## src/rtl/lii_tx_packer.sv

```systemverilog
// Packs DW-bit kernel words into PW-bit LII phy beats tagged with static src/dst IDs; drives kernel ce.
// Latency: completing word accepted at edge N -> beat valid after edge N; 1 word/clk sustained.
// Backpressure: s_tready/ce drop only when the beat-completing word meets a held, non-draining beat.
// Optional feature macro LII_TX_FLUSH_EN: s_tlast closes a beat early (upper lanes zero) and sets lii_out_p0_tlast.
module lii_tx_packer #(
  parameter int          DW     = 32,
  parameter int          PW     = 128,
  parameter logic [7:0]  SRC_ID = 8'h00,
  parameter logic [7:0]  DST_ID = 8'h01
) (
  input  logic          aclk,
  input  logic          arst,
  input  logic [DW-1:0] s_tdata,
  input  logic          s_tvalid,
  output logic          s_tready,
`ifdef LII_TX_FLUSH_EN
  input  logic          s_tlast,
  output logic          lii_out_p0_tlast,
`endif
  output logic [PW-1:0] lii_out_p0_tdata,
  output logic          lii_out_p0_tvalid,
  input  logic          lii_out_p0_tready,
  output logic [7:0]    lii_out_p0_src,
  output logic [7:0]    lii_out_p0_dst,
  output logic          ce
);

  localparam int RATIO = PW / DW;
  localparam int CW    = (RATIO > 1) ? $clog2(RATIO) : 1;
  localparam logic [CW-1:0] LAST_LANE = CW'(RATIO - 1);

  generate
    if ((PW % DW) != 0) begin : g_bad_width
      $error("lii_tx_packer: PW must be an integer multiple of DW");
    end
  endgenerate

  // Accumulator is kept PW wide so the completing word can be OR-ed straight in;
  // the top lane is never written on a non-completing accept and so stays zero.
  logic [PW-1:0] acc_q, acc_d;
  logic [CW-1:0] cnt_q, cnt_d;
  logic [PW-1:0] out_q, out_d;
  logic          vld_q, vld_d;
  logic          tlast_q, tlast_d;

  logic          in_last;
  logic          at_last_lane;
  logic          accept;
  logic          drain;
  logic          complete;
  logic [PW-1:0] lane_ins;

`ifdef LII_TX_FLUSH_EN
  assign in_last = s_tlast;
`else
  assign in_last = 1'b0;
`endif

  assign at_last_lane = (cnt_q == LAST_LANE);
  assign drain        = vld_q & lii_out_p0_tready;
  // Stall only when this word would close a beat while the previous one is still held.
  assign s_tready     = ~arst & ~(vld_q & ~lii_out_p0_tready & (at_last_lane | in_last));
  assign accept       = s_tvalid & s_tready;
  assign complete     = accept & (at_last_lane | in_last);

  // Place the incoming word on the lane selected by the lane counter; other lanes zero.
  always_comb begin
    lane_ins = '0;
    for (int i = 0; i < RATIO; i++) begin
      if (cnt_q == CW'(i)) begin
        lane_ins[i*DW +: DW] = s_tdata;
      end
    end
  end

  // Next-state: accumulate lanes, load the output register on completion, clear on drain.
  always_comb begin
    acc_d   = acc_q;
    cnt_d   = cnt_q;
    out_d   = out_q;
    vld_d   = vld_q;
    tlast_d = tlast_q;
    if (drain) begin
      vld_d = 1'b0;
    end
    if (accept) begin
      if (complete) begin
        out_d   = acc_q | lane_ins;
        vld_d   = 1'b1;
        tlast_d = in_last;
        cnt_d   = '0;
        acc_d   = '0;
      end else begin
        acc_d = acc_q | lane_ins;
        cnt_d = cnt_q + 1'b1;
      end
    end
  end

  // State registers with synchronous reset; reset drops any partial or held beat.
  always_ff @(posedge aclk) begin
    if (arst) begin
      acc_q   <= '0;
      cnt_q   <= '0;
      out_q   <= '0;
      vld_q   <= 1'b0;
      tlast_q <= 1'b0;
    end else begin
      acc_q   <= acc_d;
      cnt_q   <= cnt_d;
      out_q   <= out_d;
      vld_q   <= vld_d;
      tlast_q <= tlast_d;
    end
  end

  assign lii_out_p0_tdata  = out_q;
  assign lii_out_p0_tvalid = vld_q;
  assign lii_out_p0_src    = SRC_ID;
  assign lii_out_p0_dst    = DST_ID;
  assign ce                = s_tready;
`ifdef LII_TX_FLUSH_EN
  assign lii_out_p0_tlast  = tlast_q;
`endif

endmodule

```

## config.mk

```make
export PLATFORM = asap7
export DESIGN_NAME = lii_tx_packer
export DESIGN_NICKNAME = d
export VERILOG_FILES = /design/src/rtl/lii_tx_packer.sv
export SDC_FILE = /design/constraint.sdc
export NUM_CORES = 1
export LEC_CHECK = 0
export BUFFER_PORTS_ARGS = -buffer_cell BUFx2_ASAP7_75t_R
export CORE_UTILIZATION = 35
export CORNER = TC
export CTS_BUF_LIST = BUFx8_ASAP7_75t_R BUFx16f_ASAP7_75t_R
export CTS_CLUSTER_SIZE = 20
export DETAILED_ROUTE_END_ITERATION = 10
export PLACE_DENSITY = 0.56
export SLEW_MARGIN = 25
export SYNTH_ARGS = -nofsm -noshare
export SYNTH_HDL_FRONTEND = slang
export SYNTH_SLANG_ARGS = --single-unit
```

## constraint.sdc

```tcl
# times in ps, capacitances in fF
create_clock -name aclk -period 730 [get_ports aclk]
set_clock_uncertainty 15 [all_clocks]
set_input_delay 109.5 -clock aclk [delete_from_list [all_inputs] [get_ports aclk]]
set_output_delay 109.5 -clock aclk [all_outputs]
set_load 1 [all_outputs]
```

==> results of run 1 <==
## where the power goes
part | internal (W) | switching, W
Clock | 0.000147 | 0.000142
Combinational | 0.0000230 | 0.0000455
Sequential | 0.000432 | 0.00000574
Total | 0.000602 | 0.000194
## cell families after synthesis
group,Yosys count
other,2
DFF,259
and+or+nand+nor,265
buffers and inverters,446
AOI/OAI and AO/OA,229
## area by class of cell
type,count,area (um^2),share of cell area
tie cells,16,0.6998,0.003924
multi-input cells,494,63.57,0.3564
clock inverters,6,0.2624,0.001472
well taps,160,4.666,0.02616
flip-flops and latches,259,75.54,0.4236
clock buffers,17,5.016,0.02812
inverters,293,12.93,0.07251
repair buffers,185,15.66,0.08780
## per-stage QoR
step	std cells	area, um^2	power, W	hold slack (ps)
floorplan	1215	165.3	0.0005081	43.68
global placement	1400	170.8	0.0005174	45.00
detailed placement	1402	171.1	0.0005183	44.91
CTS	1425	176.4	0.0007967	45.53
global route	1430	178.3	0.0008130	46.17
finish	1430	178.3	0.0007960	45.11
## cell usage in the layout, fill, tap and decap left out, drive strengths merged
cell and instances:
DFFHQN 259, AOI211 1, OA211 98, NOR2 2, AND4 32, OR2 1, BUF 202, AND3 162
TIELO 15, INV 299, AOI21 1, AOI221 128, OR5 1, OA21 1, OR4 1, AND2 2
TIEHI 1, AND5 64
## path summary, 6_finish.rpt
path             start                   end  slack, ps  depth (start not counted)
max               arst  lii_out_p0_tdata[68]        292                          7
min          acc_q[98]             acc_q[98]         45                          2
max reg2reg   cnt_q[0]             acc_q[59]        318                          5
min reg2reg  acc_q[98]             acc_q[98]         45                          2
## worst min-delay path, stage by stage (launching register included)
cell and delay [ps]:
DFFHQNx1 51, INVx1 9, AND3x1 14
## registers in the layout, summed over array words and instances, names as in the netlist
signal	cells
lii_out_p0_tdata	128
cnt_q	2
acc_q	128
lii_out_p0_tvalid	1
## layer usage
layer  track usage  vias up  part of all wire
M1               -     4277                 -
M2          0.2125     6247              0.42
M3          0.1555      643              0.45
M4         0.02634      115              0.10
M5         0.01523        0             0.026
M6               0        0                 0
M7               0        -                 0
==> flow_metrics.py, run 1 <==
metrics = {
    "placement": {
        "io_buffers": 166,
        "dp_slack_ps": 184.7,
        "place_congestion": 0.5443,
        "hpwl_um": 2597,
    },
    "yosys": {
        "ys.warnings.count": 1,
        "post_synth.cell_area_avg_um2": 0.1371,
        "synth_cell_types": 22,
        "synth_area_um2": 164.7,
        "ys_seq_area_frac": 0.4586,
        "yosysTopAreaCell": "DFFHQNx1",
        "ys_async_sr_fraction": 0,
        "synthTopCellsByArea": "DFFHQNx1 46%, AOI221x1 16%, AND3x1 8.6%",
        "synth_flop_cell": "DFFHQNx1",
        "synth_top_cells_by_count": "292 x INVx1, 259 x DFFHQNx1, 162 x AND3x1",
        "synth_top_area_share": 0.4586,
        "synth_cells": 1201,
        "synthAdderAreaFrac": 0,
        "synth_compound_area_frac": 0.2304,
        "synth_comb_area_leader": "compound AO/OA/AOI/OAI gates",
        "ys_seq_elements": 259,
        "yosys.area_share.xor_xnor": 0,
        "yosysMostFrequentCell": "INVx1",
        "yosys.area_share.simple": 0.1555,
    },
    "routing": {
        "dr.pass1.iters": 4,
        "via_count": 11280,
        "m3_length_um": 1830,
        "wl_m4_um": 417,
        "wl_m2_um": 1717,
        "viasPerCell": 7.890,
        "routedWlPerCell_um": 2.847,
        "drtIter0Drc": 254,
        "postRouteAntennaNets": 0,
        "wl_um": 4071,
        "drc": 0,
    },
    "clock_network": {
        "hold_buffers": 0,
        "cts-root-buf": "BUFx8",
        "cts_max_path_buffers": 3,
        "cts_made_buffers": 16,
        "clk_pin_slew_ps": 15,
        "htree_levels": 1,
        "post-cts-setup-buffer-count": 0,
        "clock_latency_ps": 83,
        "cts.sinks": 259,
        "cts_resized": 0,
        "cts_tree": "done",
    },
    "worst_setup_path": {
        "cp-end-kind": "flop",
        "crit_buf_inv": 5,
        "critical_path.top_delay_family": "buffers and inverters",
        "crit_slowest_cell": "INVx5",
        "crit_chain": "BUFx4, INVx5, AND3x1, BUFx3, BUFx16f, BUFx16f, AOI221x1",
        "critPathKind": "input pin to flop",
        "crit_top_cell": "BUFx16f",
        "cp_data_required_time_ps": 782,
        "crit_arrival_ps": 491,
        "worst-path-max-fanout": 109,
        "start_kind": "input pin",
        "max_stage_delay_ps": 100,
    },
    "sta": {
        "setup_tns_ps": 0,
        "fmax_ghz": 2.282,
        "worst_pin_slew_ps": 241.3,
        "period_share": 0.6003,
        "min_period_ps": 438.2,
        "timing.final.hold_violations": 0,
        "rsz0062_at_grt": "no",
        "finalSetupViolations": 0,
        "postLayoutSetupSlackWorst_ps": 291.8,
        "maxSlewHeadroom": 0.2461,
        "drv_slew": 0,
    },
    "finish": {
        "final_util": 0.3813,
        "antenna_cells": 0,
        "fillers": 2291,
        "areaGrowthSynthToFinish_pct": 8.286,
        "drive_above_1_share": 0.2433,
        "nNetsFinal": 1301,
    },
    "floorplan": {
        "fp.dieArea_um2": 561.3,
        "core_area_um2": 467.7,
        "die_height_um": 23.69,
        "initial_utilization": 0.3521,
        "ios": 183,
        "die_x_um": 23.69,
        "core.rowCount": 80,
    },
    "grt": {
        "grt_pass1_vias": 10020,
        "grt_overflow": 0,
        "grt_max_degree": 129,
        "grt_pass1_wl_um": 5950,
        "track_usage": 0.08356,
    },
    "power_and_ir_drop": {
        "p_per_area_nw_per_um2": 4464,
        "vdd_ir_drop_max_uv": 1556,
        "p_leak_nw": 156.9,
    },
    "worst_hold_path": {
        "hp-class": "flop to flop",
    },
    "job": {
        "drv_cap": 0,
    },
    "status": {
        "status": "finished clean",
    },
}
(Power assumes the default switching activity.)
==> inputs of run 2 (changes only) <==
PLACE_DENSITY = 0.58   (was 0.56)
clock period = 384 ps   (was 730 ps; I/O delays follow)
==> run 2 against run 1 <==
  * Routed wire length is 0.59% lower
  * Final area is 0.33% lower
  * Combinational power is 91% higher
  * Worst setup slack worse by 240 ps
  * Critical path type is now flop to flop
  * Final cell count stayed put
  * Sequential cell count stayed put
  * Via count is 1.0% higher
  * Largest cell class unchanged
  * Clock power is 88% higher
  * Core utilization is 0.12 points lower
  * Global-route usage hardly changed
==> flow_metrics.py, run 2 (synthesized netlist as in run 1, its figures left out) <==
metrics = {
    "clock_network": {
        "clk_pin_slew_ps": 18,
        "post-cts-setup-buffer-count": 0,
        "cts_resized": 0,
        "cts.sinks": 259,
        "cts_max_path_buffers": 3,
        "clock_latency_ps": 84,
        "htree_levels": 1,
        "cts_made_buffers": 16,
        "cts_tree": "done",
        "cts-root-buf": "BUFx8",
    },
    "finish": {
        "final_cells": 1430,
        "final_common_cell": "INVx1",
        "drive_above_1_share": 0.2465,
        "fillers": 2250,
        "nNetsFinal": 1306,
        "final_cell_mix": "291 x INVx1, 259 x DFFHQNx1, 167 x BUFx2",
        "areaGrowthSynthToFinish_pct": 7.932,
        "design_area_um2": 177.8,
        "antenna_cells": 0,
    },
    "worst_setup_path": {
        "r2r_start": "lii_out_p0_tvalid",
        "r2r_cells": 4,
        "start_kind": "flop",
        "cp-end-kind": "flop",
        "r2r-end": "lii_out_p0_tdata[66]",
        "cp_data_required_time_ps": 427,
        "critPathKind": "flop to flop",
        "worst-path-max-fanout": 98,
        "crit_arrival_ps": 380,
        "r2r_slack_ps": 47,
    },
    "routing": {
        "m3_length_um": 1864,
        "viasPerCell": 7.970,
        "wl_um": 4047,
        "dr.pass1.iters": 6,
        "postRouteAntennaNets": 0,
        "routedWlPerCell_um": 2.830,
        "drc": 0,
        "wl_m2_um": 1695,
        "via_count": 11400,
        "wl_m4_um": 370,
        "drtIter0Drc": 400,
    },
    "sta": {
        "worst_pin_slew_ps": 236.1,
        "min_period_ps": 336.6,
        "drv_slew": 0,
        "period_share": 0.8765,
        "fmax_ghz": 2.971,
        "timing.final.hold_violations": 0,
        "maxSlewHeadroom": 0.2621,
        "postLayoutSetupSlackWorst_ps": 47.41,
        "rsz0062_at_grt": "no",
        "setup_tns_ps": 0,
        "holdWs_ps": 3.547,
        "finalSetupViolations": 0,
    },
    "grt": {
        "grt_pass1_vias": 10260,
        "grt_max_degree": 109,
        "track_usage": 0.08368,
        "grt_pass1_wl_um": 6027,
        "grt_overflow": 0,
    },
    "worst_hold_path": {
        "hold_start": "arst",
        "hp-class": "input pin to flop",
        "hold_end": "lii_out_p0_tdata[7]",
        "hold_path_depth": 3,
    },
    "placement": {
        "dp_slack_ps": 53.74,
        "hpwl_um": 2661,
        "dpl_cell_area_um2": 172.6,
        "place_congestion": 0.5558,
        "io_buffers": 166,
        "dp.cells": 1410,
    },
    "power_and_ir_drop": {
        "vdd_ir_drop_max_uv": 2940,
        "p_leak_nw": 154.9,
        "p_per_area_nw_per_um2": 8468,
    },
    "floorplan": {
        "initial_utilization": 0.3521,
        "die_height_um": 23.69,
        "core_area_um2": 467.7,
        "fp.dieArea_um2": 561.3,
        "core.rowCount": 80,
        "die_x_um": 23.69,
        "ios": 183,
    },
    "job": {
        "drv_cap": 0,
    },
    "status": {
        "status": "finished clean",
    },
}
==> run 2: cell types whose count changed in the layout (fill, tap and decap cells not counted), sizes merged <==
cell  previous run  this run
BUF            202       207
INV            299       294
==> run 2: power breakdown <==
part	switching (W)	total, W	internal [W]	leakage (nW)
Clock	0.000266	0.000543	0.000277	7.90
Sequential	0.00000917	0.000831	0.000822	56.8
Combinational	0.0000878	0.000131	0.0000435	90.2
==> run 2: layout make-up <==
cell class	instances	area (um^2)	area share
Tie cell	16	0.6998	0.003937
Timing Repair Buffer	190	15.31	0.08612
Clock inverter	1	0.04374	0.0002461
Tap cell	160	4.666	0.02625
Inverter	293	12.93	0.07275
Clock buffer	17	5.016	0.02822
Sequential cell	259	75.52	0.4249
Multi-Input combinational cell	494	63.57	0.3576
==> run 2: worst max-delay path by stage <==
stage,startpoint,endpoint,slack (ps),depth (start not counted)
floorplan,arst,s_tready,123,5
global placement,s_tvalid,lii_out_p0_tdata[50],55,5
detailed placement,s_tvalid,lii_out_p0_tdata[40],54,5
CTS,cnt_q[1],ce,63,3
global route,lii_out_p0_tvalid,lii_out_p0_tdata[66],49,4
finish,lii_out_p0_tvalid,lii_out_p0_tdata[66],47,4
==> run 2: repair_timing <==
item,4_1_cts,5_1_grt
setup endpoints to repair,0,0
hold buffers,2,0
endpoints found under the hold margin,2,0
==> run 2: critical path, stage by stage, from the launching register on <==
cell,delay (ps)
DFFHQNx1,67
NOR2x2,27
OR5x1,57
BUFx10,38
AOI221x1,34
==> run 2: per-layer routing <==
| layer | vias to the layer above | GRT usage | share of wire |
|---|---|---|---|
| M6 | 0 | 0 | 0 |
| M3 | 638 | 0.1583 | 0.46 |
| M2 | 6365 | 0.2127 | 0.42 |
| M7 | - | 0 | 0 |
| M5 | 0 | 0.01515 | 0.029 |
| M1 | 4282 | - | - |
| M4 | 112 | 0.02323 | 0.091 |
==> run 2: per-stage QoR <==
step	power (W)	utilization
after global placement	0.0009869	0.3689
after detailed placement	0.0009873	0.3689
after floorplan	0.0009659	-
after global routing	0.001538	0.3801
final	0.001505	0.3801
after CTS	0.001512	0.3801
==> inputs of run 3 (changes only) <==
CELL_PAD_IN_SITES_DETAIL_PLACEMENT = 0   (was not set)
CELL_PAD_IN_SITES_GLOBAL_PLACEMENT = 1   (was not set)
CORE_UTILIZATION = 38   (was 35)
PLACE_DENSITY = 0.73   (was 0.58)
==> run 3 against run 2 <==
  * Combinational power about the same
  * Power up 9.4%
  * Worst setup slack worse by 7.2 ps
  * Final area up 2.1%
  * Highest routed layer unchanged
  * Core utilization up 4.5 points
  * Non-clock buffer count up 3
  * Fmax down 2.1%
  * Via count down 1.1%
  * Global-route usage up 0.42 points
  * Sequential share of layout area down 0.85 points
  * Clock-buffer cell count up 26
  * Clock power up 26%
==> flow_metrics.py, run 3 (synthesized netlist as in run 1, its figures left out) <==
metrics = {
    "worst_setup_path": {
        "endpoint": "lii_out_p0_tdata[30]",
        "crit_start": "cnt_q[1]",
        "r2r-end": "lii_out_p0_tdata[30]",
        "cp-end-kind": "flop",
        "critPathKind": "flop to flop",
        "r2r_start": "cnt_q[1]",
        "worst-path-max-fanout": 90,
        "crit_slowest_cell": "DFFHQNx1",
        "crit_arrival_ps": 392,
        "crit_chain": "OR5x1, BUFx24, AOI221x1",
        "start_kind": "flop",
        "critical_path.top_delay_family": "flip-flops",
        "r2r_slack_ps": 40,
        "crit_buf_inv": 1,
        "cp.depth": 3,
        "max_stage_delay_ps": 90,
        "r2r_cells": 3,
        "cp_data_required_time_ps": 432,
    },
    "routing": {
        "dr.pass1.iters": 5,
        "drtIter0Drc": 386,
        "routedWlPerCell_um": 2.700,
        "viasPerCell": 7.698,
        "wl_um": 3955,
        "drc": 0,
        "via_count": 11280,
        "postRouteAntennaNets": 0,
    },
    "grt": {
        "grt_pass1_wl_um": 5935,
        "grt_pass1_vias": 10290,
        "grt_max_degree": 117,
        "track_usage": 0.08791,
        "grt_overflow": 0,
    },
    "finish": {
        "final_cell_mix": "300 x INVx1, 259 x DFFHQNx1, 169 x BUFx2",
        "areaGrowthSynthToFinish_pct": 10.14,
        "nNetsFinal": 1324,
        "drive_above_1_share": 0.2643,
        "final_common_cell": "INVx1",
        "fillers": 2097,
        "design_area_um2": 181.4,
        "antenna_cells": 0,
    },
    "sta": {
        "min_period_ps": 343.8,
        "period_share": 0.8953,
        "timing.final.hold_violations": 0,
        "setup_tns_ps": 0,
        "fmax_ghz": 2.909,
        "worst_pin_slew_ps": 228.2,
        "finalSetupViolations": 0,
        "maxSlewHeadroom": 0.2870,
        "rsz0062_at_grt": "no",
        "drv_slew": 0,
    },
    "clock_network": {
        "cts.sinks": 259,
        "cts_made_buffers": 31,
        "cts-root-buf": "BUFx8",
        "cts_tree": "done",
        "clock_latency_ps": 85,
        "htree_levels": 1,
        "clk_pin_slew_ps": 16,
        "cts_max_path_buffers": 3,
    },
    "floorplan": {
        "core.rowCount": 76,
        "die_height_um": 22.82,
        "die_x_um": 22.82,
        "core_area_um2": 426.6,
        "fp.dieArea_um2": 520.7,
        "initial_utilization": 0.3861,
        "ios": 183,
    },
    "placement": {
        "hpwl_um": 2581,
        "place_congestion": 0.5600,
        "io_buffers": 166,
        "dpl_cell_area_um2": 172.3,
    },
    "power_and_ir_drop": {
        "swShare": 0.2354,
        "p_switching_w": 0.0003877,
        "p_per_area_nw_per_um2": 9079,
        "comb_power_share": 0.080,
        "p_int_w": 0.001259,
        "vdd_ir_drop_max_uv": 3756,
        "seqPwrFrac": 0.505,
        "power_frac_clock": 0.415,
        "p_leak_nw": 159.1,
    },
    "worst_hold_path": {
        "hp-class": "input pin to flop",
    },
    "job": {
        "drv_cap": 0,
    },
    "status": {
        "status": "finished clean",
    },
}
## run 3: stage by stage
step | hold slack [ps] | setup WS, ps | instances | util | total power [W]
floorplan | 43.68 | 123.1 | 1215 | - | 0.0009659
global placement | 45.08 | 52.66 | 1402 | 0.4038 | 0.0009858
detailed placement | 45.14 | 51.16 | 1402 | 0.4038 | 0.0009862
CTS | 9.418 | 43.26 | 1464 | 0.4242 | 0.001650
global route | 7.871 | 32.25 | 1465 | 0.4252 | 0.001685
finish | 12.05 | 40.20 | 1465 | 0.4252 | 0.001647
## run 3: worst min path at each step
stage                startpoint    endpoint  slack [ps]  depth (start not counted)
global placement     acc_q[108]  acc_q[108]          45                          2
finish              s_tdata[13]   acc_q[13]          12                          3
CTS                  s_tdata[3]    acc_q[3]           9                          3
detailed placement   acc_q[104]  acc_q[104]          45                          2
global route        s_tdata[13]   acc_q[13]           8                          3
floorplan            acc_q[100]  acc_q[100]          44                          2
## run 3: power by group through the flow
stage / clock network [W] / registers [W] / logic [W]
finish: 0.000684 / 0.000831 / 0.000132
CTS: 0.000688 / 0.000832 / 0.000130
global route: 0.000716 / 0.000831 / 0.000138
global placement: 0 / 0.000857 / 0.000128
floorplan: 0 / 0.000854 / 0.000111
detailed placement: 0 / 0.000857 / 0.000129
## run 3: area by class of cell
class	count	area, um^2	share of cell area
clock buffer	43	7.669	0.04228
clock inverter	15	0.7436	0.004099
inverter	293	12.93	0.07129
multi-input combinational	494	63.57	0.3504
sequential	259	75.52	0.4163
tap	152	4.432	0.02443
tie	16	0.6998	0.003858
timing repair buffer	193	15.83	0.08729
## run 3: worst reg2reg max path, stage by stage, from the launching register on
cell and delay [ps]:
DFFHQNx1 90, OR5x1 71, BUFx24 40, AOI221x1 106
## run 3: what timing repair did
action	CTS	global route
gates resized for setup	0	0
hold buffers	4	0
setup buffers	0	0
hold endpoints to repair	10	0
## run 3: routing by layer
metal / global-route usage / wire length (um) / vias to the layer above
M4: 0.02463 / 378 / 133
M2: 0.2226 / 1641 / 6124
M3: 0.1660 / 1826 / 677
M7: 0 / 0 / -
M5: 0.01647 / 109 / 0
M1: - / - / 4343
M6: 0 / 0 / 0
